`src/rtl/sc_level_pkg.sv`:
```
// Shared definitions for the level sequencer: default parameter values,
// state encoding and a legality helper for the state register.
package sc_level_pkg;

   localparam int NUM_LEVELS_DEF         = 3;
   localparam int LEVEL_DATAWIDTH_DEF    = 3;
   localparam int PROGRESS_DATAWIDTH_DEF = 5;
   localparam int GOAL_COUNT_DEF         = 5;
   localparam int LIVES_INIT_DEF         = 3;
   localparam int LIVES_WIDTH            = 3;

   typedef enum logic [2:0] {
      ST_IDLE       = 3'd0,
      ST_PLAYING    = 3'd1,
      ST_LEVEL_DONE = 3'd2,
      ST_WIN        = 3'd3,
      ST_GAMEOVER   = 3'd4
   } levelStateT;

   // True for the five defined encodings; anything else is a corrupted register.
   function automatic logic isLegalState(input levelStateT st);
      return (st == ST_IDLE) || (st == ST_PLAYING) || (st == ST_LEVEL_DONE) ||
             (st == ST_WIN)  || (st == ST_GAMEOVER);
   endfunction

endpackage

```
`src/rtl/sc_level_progress_counter.sv`:
```
// Per-level goal counter: synchronous clear, increment, saturation at GOAL.
// The done flag marks the increment that completes the level, so the
// sequencer can move on in the same cycle the last goal arrives.
module sc_level_progress_counter
   import sc_level_pkg::*;
#(
   parameter int WIDTH = PROGRESS_DATAWIDTH_DEF,
   parameter int GOAL  = GOAL_COUNT_DEF
)(
   input  logic             clk,
   input  logic             rst,
   input  logic             clear,
   input  logic             increment,
   output logic [WIDTH-1:0] count,
   output logic             done
);

   localparam logic [WIDTH-1:0] GOAL_V = WIDTH'(GOAL);

   // Count goals; clear wins over increment, and the count never passes GOAL.
   always_ff @(posedge clk or posedge rst) begin
      if (rst)
         count <= '0;
      else if (clear)
         count <= '0;
      else if (increment && (count != GOAL_V))
         count <= count + 1'b1;
   end

   assign done = increment && (count == GOAL_V - 1'b1);

endmodule

```
`src/rtl/sc_level_sequencer.sv`:
```
// Level sequencer for the frog game: start press, per-level goal tracking,
// level advance, win / game-over hold and restart.
// Optional lives feature: define SC_LEVEL_SEQUENCER_LIVES_EN to add the lives
// counter, the Lives_Out port and death handling.
module sc_level_sequencer
   import sc_level_pkg::*;
#(
   parameter int NUM_LEVELS         = NUM_LEVELS_DEF,
   parameter int LEVEL_DATAWIDTH    = LEVEL_DATAWIDTH_DEF,
   parameter int PROGRESS_DATAWIDTH = PROGRESS_DATAWIDTH_DEF,
   parameter int GOAL_COUNT         = GOAL_COUNT_DEF,
   parameter int LIVES_INIT         = LIVES_INIT_DEF
)(
   input  logic                          SC_LEVEL_SEQUENCER_CLOCK_50,
   input  logic                          SC_LEVEL_SEQUENCER_RESET_InHigh,
   input  logic                          SC_LEVEL_SEQUENCER_StartSignal_InLow,
   input  logic                          SC_LEVEL_SEQUENCER_GoalReached_InHigh,
   input  logic                          SC_LEVEL_SEQUENCER_Death_InHigh,
   output logic [LEVEL_DATAWIDTH-1:0]    SC_LEVEL_SEQUENCER_CurrentLevel_Out,
   output logic [PROGRESS_DATAWIDTH-1:0] SC_LEVEL_SEQUENCER_LvlProgressCount_Out,
   output logic                          SC_LEVEL_SEQUENCER_StartCount_Out,
   output logic                          SC_LEVEL_SEQUENCER_LevelFinished_Out,
   output logic                          SC_LEVEL_SEQUENCER_FinishedGame_Out,
   output logic                          SC_LEVEL_SEQUENCER_GameWon_Out
`ifdef SC_LEVEL_SEQUENCER_LIVES_EN
   ,
   output logic [LIVES_WIDTH-1:0]        SC_LEVEL_SEQUENCER_Lives_Out
`endif
);

   logic clk, rst, startN, goal, death;
   assign clk    = SC_LEVEL_SEQUENCER_CLOCK_50;
   assign rst    = SC_LEVEL_SEQUENCER_RESET_InHigh;
   assign startN = SC_LEVEL_SEQUENCER_StartSignal_InLow;
   assign goal   = SC_LEVEL_SEQUENCER_GoalReached_InHigh;
   assign death  = SC_LEVEL_SEQUENCER_Death_InHigh;

   levelStateT                  stateReg, stateNext;
   logic                        prevStart, press;
   logic [LEVEL_DATAWIDTH-1:0]  levelReg;
   logic                        lastLevel, stateLegal, finishedState;
   logic                        progClear, progInc, progDone;
   logic [PROGRESS_DATAWIDTH-1:0] progCount;

   // Press = falling edge of the active-low button; resetting prevStart high
   // means a button already low when reset releases counts as one press.
   assign press         = prevStart & ~startN;
   assign lastLevel     = (levelReg == LEVEL_DATAWIDTH'(NUM_LEVELS));
   assign stateLegal    = isLegalState(stateReg);
   assign finishedState = (stateReg == ST_WIN) || (stateReg == ST_GAMEOVER);

   // Remember last button level for edge detection.
   always_ff @(posedge clk or posedge rst) begin
      if (rst) prevStart <= 1'b1;
      else     prevStart <= startN;
   end

`ifdef SC_LEVEL_SEQUENCER_LIVES_EN
   logic [LIVES_WIDTH-1:0] livesReg;

   // Lives: refilled on game start, one lost per death in play (goal wins ties).
   always_ff @(posedge clk or posedge rst) begin
      if (rst)
         livesReg <= LIVES_WIDTH'(LIVES_INIT);
      else if ((stateReg == ST_IDLE) && press)
         livesReg <= LIVES_WIDTH'(LIVES_INIT);
      else if ((stateReg == ST_PLAYING) && death && !goal && (livesReg != '0))
         livesReg <= livesReg - 1'b1;
   end

   assign SC_LEVEL_SEQUENCER_Lives_Out = livesReg;
`else
   // Without lives, death has no effect and the initial-lives setting is moot.
   logic unusedCfg;
   assign unusedCfg = death | (LIVES_INIT != 0);
`endif

   // State register.
   always_ff @(posedge clk or posedge rst) begin
      if (rst) stateReg <= ST_IDLE;
      else     stateReg <= stateNext;
   end

   // Next-state decode; a goal completing the level beats a same-cycle death.
   always_comb begin
      stateNext = stateReg;
      case (stateReg)
         ST_IDLE:       if (press) stateNext = ST_PLAYING;
         ST_PLAYING: begin
            if (progDone)
               stateNext = ST_LEVEL_DONE;
`ifdef SC_LEVEL_SEQUENCER_LIVES_EN
            else if (death && !goal && (livesReg == LIVES_WIDTH'(1)))
               stateNext = ST_GAMEOVER;
`endif
         end
         ST_LEVEL_DONE: stateNext = lastLevel ? ST_WIN : ST_PLAYING;
         ST_WIN,
         ST_GAMEOVER:   if (press) stateNext = ST_IDLE;
         default:       stateNext = ST_IDLE;
      endcase
   end

   // Level number: 1 on start, +1 per finished level, 0 on return to idle.
   always_ff @(posedge clk or posedge rst) begin
      if (rst)
         levelReg <= '0;
      else if (!stateLegal)
         levelReg <= '0;
      else if ((stateReg == ST_IDLE) && press)
         levelReg <= LEVEL_DATAWIDTH'(1);
      else if ((stateReg == ST_LEVEL_DONE) && !lastLevel)
         levelReg <= levelReg + 1'b1;
      else if (finishedState && press)
         levelReg <= '0;
   end

   // Progress is held at zero in idle, restarted for each new level, and
   // left frozen at the goal value once the final level is done.
   assign progClear = (stateReg == ST_IDLE) || !stateLegal ||
                      ((stateReg == ST_LEVEL_DONE) && !lastLevel) ||
                      (finishedState && press);
   assign progInc   = (stateReg == ST_PLAYING) && goal;

   sc_level_progress_counter #(
      .WIDTH (PROGRESS_DATAWIDTH),
      .GOAL  (GOAL_COUNT)
   ) uProgress (
      .clk       (clk),
      .rst       (rst),
      .clear     (progClear),
      .increment (progInc),
      .count     (progCount),
      .done      (progDone)
   );

   // Moore outputs decoded from registered state and counters.
   always_comb begin
      SC_LEVEL_SEQUENCER_CurrentLevel_Out     = levelReg;
      SC_LEVEL_SEQUENCER_LvlProgressCount_Out = progCount;
      SC_LEVEL_SEQUENCER_StartCount_Out       = (stateReg == ST_PLAYING);
      SC_LEVEL_SEQUENCER_LevelFinished_Out    = (stateReg == ST_LEVEL_DONE);
      SC_LEVEL_SEQUENCER_FinishedGame_Out     = finishedState;
      SC_LEVEL_SEQUENCER_GameWon_Out          = (stateReg == ST_WIN);
   end

endmodule

```
`config.mk`:
```
export PLATFORM = asap7
export DESIGN_NAME = sc_level_sequencer
export DESIGN_NICKNAME = d
export VERILOG_FILES = /design/src/rtl/sc_level_pkg.sv /design/src/rtl/sc_level_progress_counter.sv /design/src/rtl/sc_level_sequencer.sv
export SDC_FILE = /design/constraint.sdc
export NUM_CORES = 1
export LEC_CHECK = 0
export BUFFER_PORTS_ARGS = -buffer_cell BUFx2_ASAP7_75t_R
export CAP_MARGIN = 10
export CELL_PAD_IN_SITES_DETAIL_PLACEMENT = 0
export CELL_PAD_IN_SITES_GLOBAL_PLACEMENT = 1
export CORE_MARGIN = 1
export CORE_UTILIZATION = 38
export CORNER = BC
export DETAILED_ROUTE_END_ITERATION = 16
export PLACE_DENSITY_LB_ADDON = 0.08
export SYNTH_ARGS = -nofsm -noshare
export SYNTH_HDL_FRONTEND = slang
export SYNTH_SLANG_ARGS = --single-unit
```
`constraint.sdc`:
```
# times in ps, capacitances in fF
create_clock -name SC_LEVEL_SEQUENCER_CLOCK_50 -period 160 [get_ports SC_LEVEL_SEQUENCER_CLOCK_50]
set_clock_uncertainty 15 [all_clocks]
set_input_delay 16 -clock SC_LEVEL_SEQUENCER_CLOCK_50 [delete_from_list [all_inputs] [get_ports SC_LEVEL_SEQUENCER_CLOCK_50]]
set_output_delay 16 -clock SC_LEVEL_SEQUENCER_CLOCK_50 [all_outputs]
set_load 10 [all_outputs]
```
`asap7_excerpts/config.mk`:
```
# From asap7/config.mk (excerpt)
# The design's config.mk overrides what is set with ?=.
export DONT_USE_CELLS          = *x1p*_ASAP7* *xp*_ASAP7*
export DONT_USE_CELLS          += SDF* ICG*
export MIN_ROUTING_LAYER       ?= M2
export MIN_CLK_ROUTING_LAYER   ?= M4
export MAX_ROUTING_LAYER       ?= M7
```
`asap7_excerpts/tech.lef`:
```
# From asap7/lef/asap7_tech_1x_201209.lef (excerpt)
LAYER M1
  TYPE ROUTING ;
  DIRECTION VERTICAL ;
  PITCH 0.036 ;
  WIDTH 0.018 ;
END M1
LAYER M2
  TYPE ROUTING ;
  DIRECTION HORIZONTAL ;
  WIDTH 0.018 ;
  PITCH 0.045 0.036 ;
END M2
LAYER M3
  TYPE ROUTING ;
  DIRECTION VERTICAL ;
  PITCH 0.036 ;
  WIDTH 0.018 ;
END M3
LAYER M4
  TYPE ROUTING ;
  DIRECTION HORIZONTAL ;
  PITCH 0.048 ;
  WIDTH 0.024 ;
END M4
LAYER M5
  TYPE ROUTING ;
  DIRECTION VERTICAL ;
  PITCH 0.048 ;
  WIDTH 0.024 ;
END M5
LAYER M6
  TYPE ROUTING ;
  DIRECTION HORIZONTAL ;
  PITCH 0.064 ;
  WIDTH 0.032 ;
END M6
LAYER M7
  TYPE ROUTING ;
  DIRECTION VERTICAL ;
  PITCH 0.064 ;
  WIDTH 0.032 ;
  TYPE ROUTING ;
  DIRECTION VERTICAL ;
END M7
# From asap7/lef/asap7sc7p5t_28_R_1x_220121a.lef (excerpt)
SITE asap7sc7p5t
  CLASS CORE ;
  SIZE 0.054 BY 0.270 ;
END asap7sc7p5t
```
`asap7_excerpts/setRC.tcl`:
```
# From asap7/setRC.tcl (excerpt)
# Resistance in kohm and capacitance in fF, per um of wire. Final timing uses extracted values instead.
set_layer_rc -layer M2 -resistance 4.62311E-02 -capacitance 1.84542E-01
set_layer_rc -layer M3 -resistance 3.63251E-02 -capacitance 1.53955E-01
set_layer_rc -layer M4 -resistance 2.03083E-02 -capacitance 1.89434E-01
set_layer_rc -layer M5 -resistance 1.93005E-02 -capacitance 1.71593E-01
set_layer_rc -layer M6 -resistance 1.18619E-02 -capacitance 1.76146E-01
set_layer_rc -layer M7 -resistance 1.25311E-02 -capacitance 1.47030E-01
set_wire_rc -signal -resistance 3.23151E-02 -capacitance 1.73323E-01
set_wire_rc -clock -resistance 5.13971E-02 -capacitance 1.44549E-01
```
`asap7_excerpts/cells.lib`:
```
/* An excerpt, not the whole library; the values are those that the flow read. It holds, for a
   selection of cell families, the type with the most total area after synthesis. Some cells of the
   worst setup path after layout are included. Some of that path's arcs have their delay table, in
   full. The other tables are samples, cut to their first index points. Units and nominal
   conditions, the same in each file, are given once. Everything else is left out. */
/* asap7/lib/NLDM/asap7sc7p5t_AO_RVT_FF_nldm_211120.lib.gz */
library (asap7sc7p5t_AO_RVT_FF_nldm_211120) {
  delay_model : table_lookup;
  capacitive_load_unit (1,ff);
  leakage_power_unit : "1pW";
  time_unit : "1ps";
  voltage_unit : "1V";
  input_threshold_pct_fall : 50;
  input_threshold_pct_rise : 50;
  nom_temperature : 0;
  nom_voltage : 0.77;
  output_threshold_pct_fall : 50;
  output_threshold_pct_rise : 50;
  slew_lower_threshold_pct_fall : 10;
  slew_lower_threshold_pct_rise : 10;
  slew_upper_threshold_pct_fall : 90;
  slew_upper_threshold_pct_rise : 90;
  operating_conditions (PVT_0P77V_0C) {
    process : 1;
    temperature : 0;
    voltage : 0.77;
  }
  power_lut_template (power_template_7x7_x1) {
    variable_1 : input_transition_time;
    variable_2 : total_output_net_capacitance;
  }
  cell (AO21x1_ASAP7_75t_R) {
    area : 0.08748;
    leakage_power () {
      value : 82.0151;
    }
    pin (Y) {
      direction : output;
      function : "(A1 * A2) + (B)";
      internal_power () {
        related_pin : "B";
        when : "(!A1 * !A2)";
        rise_power (power_template_7x7_x1) {
          index_1 ("5, 10, 20");
          index_2 ("0.72, 1.44");
          values ( \
            "0.124563, 0.130423", \
            "0.118582, 0.123404", \
            "0.11508, 0.119451" \
          );
        }
      }
    }
    pin (A1) {
      direction : input;
      capacitance : 0.620008;
      rise_capacitance : 0.620008;
      fall_capacitance : 0.611597;
    }
    pin (A2) {
      direction : input;
      capacitance : 0.634173;
      rise_capacitance : 0.634173;
      fall_capacitance : 0.634001;
    }
    pin (B) {
      direction : input;
      capacitance : 0.634463;
      rise_capacitance : 0.626818;
      fall_capacitance : 0.634463;
    }
  }
}
/* asap7/lib/NLDM/asap7sc7p5t_INVBUF_RVT_FF_nldm_220122.lib.gz */
library (asap7sc7p5t_INVBUF_RVT_FF_nldm_211120) {
  lu_table_template (delay_template_7x7_x1) {
    variable_1 : input_net_transition;
    variable_2 : total_output_net_capacitance;
  }
  cell (BUFx6f_ASAP7_75t_R) {
    area : 0.1458;
    leakage_power () {
      value : 260.93;
    }
    pin (Y) {
      direction : output;
      function : "A";
      timing () {
        related_pin : "A";
        timing_sense : positive_unate;
        timing_type : combinational;
        cell_rise (delay_template_7x7_x1) {
          index_1 ("5, 10, 20, 40, 80, 160, 320");
          index_2 ("2.88, 5.76, 11.52, 23.04, 46.08, 92.16, 184.32");
          values ( \
            "11.1796, 12.8783, 15.8158, 21.211, 31.6714, 52.4367, 93.878", \
            "12.7552, 14.4453, 17.3573, 22.7503, 33.1754, 54.0266, 95.4381", \
            "15.2904, 17.0001, 19.9247, 25.3504, 35.7968, 56.5456, 97.9057", \
            "18.7636, 20.5212, 23.5191, 28.9429, 39.4394, 60.216, 101.649", \
            "23.2679, 25.1298, 28.2278, 33.6601, 44.03, 64.9119, 106.453", \
            "28.7549, 30.8306, 34.1025, 39.6278, 50.11, 70.8639, 112.367", \
            "34.8474, 37.2272, 40.9109, 46.8083, 57.3144, 77.7961, 119.399" \
          );
        }
      }
    }
    pin (A) {
      direction : input;
      capacitance : 1.33316;
      rise_capacitance : 1.33316;
      fall_capacitance : 1.32962;
    }
  }
}
/* asap7/lib/NLDM/asap7sc7p5t_SIMPLE_RVT_FF_nldm_211120.lib.gz */
library (asap7sc7p5t_SIMPLE_RVT_FF_nldm_250407) {
  lu_table_template (delay_template_7x7) {
    variable_1 : input_net_transition;
    variable_2 : total_output_net_capacitance;
  }
  cell (AND2x4_ASAP7_75t_R) {
    area : 0.1458;
    pin (Y) {
      direction : output;
      function : "(A * B)";
      timing () {
        related_pin : "B";
        timing_sense : positive_unate;
        timing_type : combinational;
        cell_rise (delay_template_7x7) {
          index_1 ("5, 10, 20, 40, 80, 160, 320");
          index_2 ("2.88, 5.76, 11.52, 23.04, 46.08, 92.16, 184.32");
          values ( \
            "14.0492, 16.5452, 20.8609, 28.7808, 44.1583, 74.7182, 135.736", \
            "15.5063, 17.9984, 22.314, 30.2444, 45.6274, 76.1916, 137.231", \
            "18.0845, 20.5913, 24.9055, 32.8447, 48.2361, 78.8027, 139.829", \
            "21.4356, 23.9774, 28.3677, 36.4382, 51.8432, 82.4045, 143.436", \
            "25.8018, 28.368, 32.7724, 40.7737, 56.2754, 86.9663, 148", \
            "31.0228, 33.8, 38.2879, 46.2863, 61.7711, 92.3017, 153.415", \
            "36.722, 39.8837, 44.7788, 52.8986, 68.2832, 98.8478, 159.849" \
          );
        }
      }
    }
    pin (A) {
      direction : input;
      capacitance : 1.12829;
      rise_capacitance : 1.12829;
      fall_capacitance : 1.10568;
    }
    pin (B) {
      direction : input;
      capacitance : 1.0873;
      rise_capacitance : 1.08537;
      fall_capacitance : 1.0873;
    }
  }
}
/* asap7/lib/NLDM/asap7sc7p5t_SEQ_RVT_FF_nldm_220123.lib */
library (asap7sc7p5t_SEQ_RVT_FF_nldm_220123) {
  lu_table_template (delay_template_7x7) {
    variable_1 : input_net_transition;
    variable_2 : total_output_net_capacitance;
  }
  power_lut_template (passive_power_template_7x1) {
    variable_1 : input_transition_time;
  }
  cell (DFFASRHQNx1_ASAP7_75t_R) {
    area : 0.37908;
    leakage_power () {
      value : 190.671;
    }
    pin (QN) {
      direction : output;
      function : "IQN";
      timing () {
        related_pin : "CLK";
        timing_sense : non_unate;
        timing_type : rising_edge;
        cell_fall (delay_template_7x7) {
          index_1 ("5, 10, 20, 40, 80, 160, 320");
          index_2 ("0.72, 1.44, 2.88, 5.76, 11.52, 23.04, 46.08");
          values ( \
            "36.5224, 40.4407, 46.7566, 56.3899, 71.9257, 99.6584, 153.253", \
            "38.0546, 41.9779, 48.2945, 57.9249, 73.4601, 101.169, 154.744", \
            "40.8568, 44.7739, 51.0991, 60.73, 76.2625, 103.966, 157.508", \
            "45.0069, 48.9207, 55.2367, 64.8754, 80.4174, 108.155, 161.747", \
            "50.5199, 54.4289, 60.7485, 70.3828, 85.9414, 113.695, 167.257", \
            "57.7569, 61.6462, 67.9493, 77.5765, 93.1119, 120.851, 174.49", \
            "66.8251, 70.6945, 76.9778, 86.5942, 102.135, 129.85, 183.41" \
          );
        }
      }
    }
    pin (CLK) {
      direction : input;
      capacitance : 0.503152;
      rise_capacitance : 0.503152;
      fall_capacitance : 0.502958;
      internal_power () {
        when : "(!D * !RESETN * !SETN * !QN)";
        rise_power (passive_power_template_7x1) {
          index_1 ("5, 10, 20");
          values ( \
            "0.3345, 0.32966, 0.324972" \
          );
        }
      }
    }
    pin (D) {
      direction : input;
      capacitance : 0.623429;
      rise_capacitance : 0.623429;
      fall_capacitance : 0.620511;
    }
    pin (RESETN) {
      direction : input;
      capacitance : 0.802909;
      rise_capacitance : 0.802909;
      fall_capacitance : 0.800303;
    }
    pin (SETN) {
      direction : input;
      capacitance : 1.16446;
      rise_capacitance : 1.16211;
      fall_capacitance : 1.16446;
    }
    ff (IQN,IQNN) {
      clear : "!SETN";
      clocked_on : "CLK";
      next_state : "!D";
      preset : "!RESETN";
    }
  }
}
```
# The excerpt's cells in the synthesized netlist
[synth_cell_usage]
columns = ["lib_cell", "count", "area_um2"]
rows = [
  ["DFFASRHQNx1", 11, 4.170],
  ["AO21x1", 8, 0.700],
  ["BUFx6f", 3, 0.437],
  ["AND2x4", 2, 0.292],
  ["other types (24)", 48, 4.782],
  ["all cells", 72, 10.381],
]

# Cell delays on the worst setup path of the routed design
# Extracted parasitics: loads include the wires, and delays are computed at the effective capacitance, not at the whole load.
[layout_path_start]
path_type = "register -> output"
launch_clock_arrival_ps = 30.0
[layout_path_arcs]
columns = ["lib_cell", "pins", "edges", "input_wire_delay_ps", "in_slew_ps", "fanout", "load_fF", "arc_delay_ps", "t_out_ps"]
rows = [
  ["DFFASRHQNx1", "CLK to QN", "rise to fall", 0.0, 16.0, 2, 1.53, 44.0, 73.9],
  ["BUFx3", "A to Y", "fall to fall", 0.1, 19.6, 3, 4.30, 19.5, 93.5],
  ["INVx3", "A to Y", "fall to rise", 0.5, 11.3, 3, 2.81, 7.3, 101.4],
  ["BUFx6f", "A to Y", "rise to rise", 0.2, 8.9, 2, 2.70, 12.2, 113.9],
  ["AND2x4", "B to Y", "rise to rise", 0.2, 6.1, 1, 2.75, 14.2, 128.2],
  ["BUFx12f", "A to Y", "rise to rise", 0.3, 8.2, 1, 10.23, 13.6, 142.1],
]
[layout_path_end]
arrival_ps = 143.4
required_ps = 129.0
slack_ps = -14.4

==> impl_metrics.ini <==
[worst_setup_path]
critPathKind = flop to output pin
crit_end = SC_LEVEL_SEQUENCER_LevelFinished_Out
r2r_end = uProgress.count[2]
crit_fanout = 3
worstRegToRegCells = 4
endpoint_kind = output pin
cp-start-kind = flop
cp-startpoint = stateReg[1]
r2r_start = stateReg[0]
arrival_ps = 143
rrSetupSlack_ps = -8
required_ps = 129

[die]
placementRows = 19
dieArea_um2 = 52.22
io_pins = 17
coreArea_um2 = 26.59
die_w_um = 7.226
start_util = 0.3904
die_y_um = 7.226

[finish]
seq_area_um2 = 4.170
drive_gt1_frac = 0.5859
final_util = 0.6321
fillers = 150
nets = 134
syn_to_final_growth_pct = 61.94
diodes = 0
multiInputGateArea_um2 = 5.234

[routing]
wl_m4_um = 10
routed_wl_um = 214
route.detailed.wl_per_inst_um = 1.289
wl_m2_um = 89
drt_iter0_drc = 3
via_per_inst = 5.078
vias = 843
drc = 0
firstDrtPassIters = 2
m3_length_um = 103
ant_nets = 0

[logic_synthesis]
synth_cell_types = 28
syn_inst = 72
syn_area_um2 = 10.38
ys_ff_latch = 11
yosysWarnings = 1
syn_area_per_cell_um2 = 0.1442
seq_area_frac_synth = 0.4017

[cts]
cts.clk_slew.worst_paths_ps = 16
root_buffer = BUFx2
clock_latency_ps = 30
numCtsBuffers = 3
htreeDepth = 1
cts_sinks = 11
cts_buffer_depth = 2
cts_tree = built

[grt]
grt_pass1_vias = 844
track_usage = 0.05688
gr-total-overflow = 0
grt_max_degree = 12
grt_first_pass_wirelength_um = 361

[run_status]
status = complete, but fails checks
violations = negative setup slack

[sta]
rsz0062_at_grt = yes
setup_viol = 8
tns_ps = -71.61
setup_slack_ps = -14.41
hold_violations = 0
period_needed_ps = 174.4
timing.fmax_ghz = 5.734
max_slew_margin = 0.7794
tightestPinTransition_ps = 70.60
post-route-period-util = 1.090
finalMaxSlewViolations = 0

[pwr]
cellLeakagePower_uw = 0.01126
ir_worst_vdd_mv = 17.07
power_uw = 742.0
power.density_nw_per_um2 = 44140

[placed_design]
gp_congestion = 0.4630
dp_hpwl_um = 153.9
port_buffers = 15

[worst_hold_path]
hold_class = primary input to flop

[job]
cap_violations = 0
==> power by group <==
group	internal (µW)	switching, µW	total, µW
clock	33.2	36.3	69.5
combinational	269	260	529
sequential	116	27.5	143
total	418	324	742
==> timing repair <==
action                                  in CTS  in global routing
pin swaps                                    8                  3
resized for setup                           30                  8
hold endpoints to repair                    12                  0
endpoints found under the setup margin      12                 13
setup buffers                                8                  2
hold buffers                                 5                  0
==> cell usage in the layout, fill, tap and decap left out, types with 3 or more instances in the layout <==
| master | synthesis | final |
|---|---|---|
| AND3x1 | 4 | 4 |
| INVx1 | 8 | 5 |
| INVx2 | 3 | 3 |
| INVx3 | 1 | 4 |
| OA211x2 | 3 | 3 |
| NOR2x1 | 4 | 3 |
| BUFx6f | 3 | 11 |
| TIEHIx1 | 1 | 11 |
| AND2x4 | 2 | 4 |
| DFFASRHQNx1 | 11 | 11 |
| AO21x1 | 8 | 8 |
| BUFx2 | 1 | 16 |
| BUFx3 | 0 | 21 |
==> synth_stat cells <==
cell / instances / area, µm²
BUFx2: 1 / 0.07290
DFFASRHQNx1: 11 / 4.170
NAND2x1: 1 / 0.08748
INVx1: 8 / 0.3499
TIEHIx1: 1 / 0.04374
OR4x2: 1 / 0.1166
BUFx6f: 3 / 0.4374
AO221x1: 1 / 0.1458
AND3x2: 1 / 0.1021
AND4x2: 1 / 0.1166
INVx3: 1 / 0.07290
OR4x1: 2 / 0.2041
AND2x2: 3 / 0.2624
OR3x2: 1 / 0.1021
AOI22x1: 1 / 0.1458
NOR2x1: 4 / 0.3499
AO21x1: 8 / 0.6998
AND5x2: 1 / 0.2916
AND3x1: 4 / 0.3499
INVx2: 3 / 0.1750
OR5x1: 2 / 0.2333
NOR3x1: 2 / 0.3208
AND2x4: 2 / 0.2916
AOI221x1: 1 / 0.2041
XNOR2x2: 2 / 0.3208
OA21x2: 2 / 0.2041
OA211x2: 3 / 0.3499
NAND3x1: 1 / 0.1604
==> critical path, cell delays in order, from the launching register on <==
cell         delay [ps]
DFFASRHQNx1          44
BUFx3                19
INVx3                 7
BUFx6f               12
AND2x4               14
BUFx12f              14
==> flip-flops by register name, indices dropped and copies added (netlist names) <==
name,flops
SC_LEVEL_SEQUENCER_CurrentLevel_Out,3
prevStart,1
stateReg,2
uProgress.count,5
==> layer usage <==
layer / track usage / part of all wire
M2: 0.1196 / 0.42
M3: 0.1086 / 0.48
M4: 0.01462 / 0.047
M5: 0.03821 / 0.051
M6: 0 / 0
M7: 0 / 0
==> per-stage QoR <==
stage                     hold WS, ps  cells  setup slack, ps  area, µm²
after floorplan                -8.972     82           -6.919      10.89
after detailed placement        4.311    147          -0.7790      14.04
final                           6.752    166           -14.41      16.81
after CTS                       7.022    164           -13.92      16.36
after global placement          4.345    147           -1.696      14.04
after global routing            6.236    166           -19.57      16.81
==> worst min-delay path by stage <==
stage / start / to / slack (ps) / depth (start not counted)
3_3_place_gp: SC_LEVEL_SEQUENCER_StartSignal_InLow / prevStart / 4 / 1
5_1_grt: SC_LEVEL_SEQUENCER_StartSignal_InLow / prevStart / 6 / 4
3_5_place_dp: SC_LEVEL_SEQUENCER_StartSignal_InLow / prevStart / 4 / 1
6_report: SC_LEVEL_SEQUENCER_GoalReached_InHigh / stateReg[0] / 7 / 4
4_1_cts: SC_LEVEL_SEQUENCER_StartSignal_InLow / prevStart / 7 / 4
2_1_floorplan: SC_LEVEL_SEQUENCER_StartSignal_InLow / prevStart / -9 / 0
==> final cells by class <==
cell class                 instances  area share
inverter                          12     0.04076
sequential                        11      0.2480
multi-input combinational         44      0.3114
timing repair buffer              46      0.2879
tap                               38     0.06592
tie                               11     0.02862
clock buffer                       4     0.01735
==> cells by family after synthesis <==
group                  share of synthesized area
AO/OA/AOI/OAI                             0.1685
other                                   0.004213
buffers and inverters                     0.1067
AND/OR/NAND/NOR                           0.2879
XOR/XNOR                                 0.03090
flip-flops                                0.4017
Power figures use the tool's default switching activity.
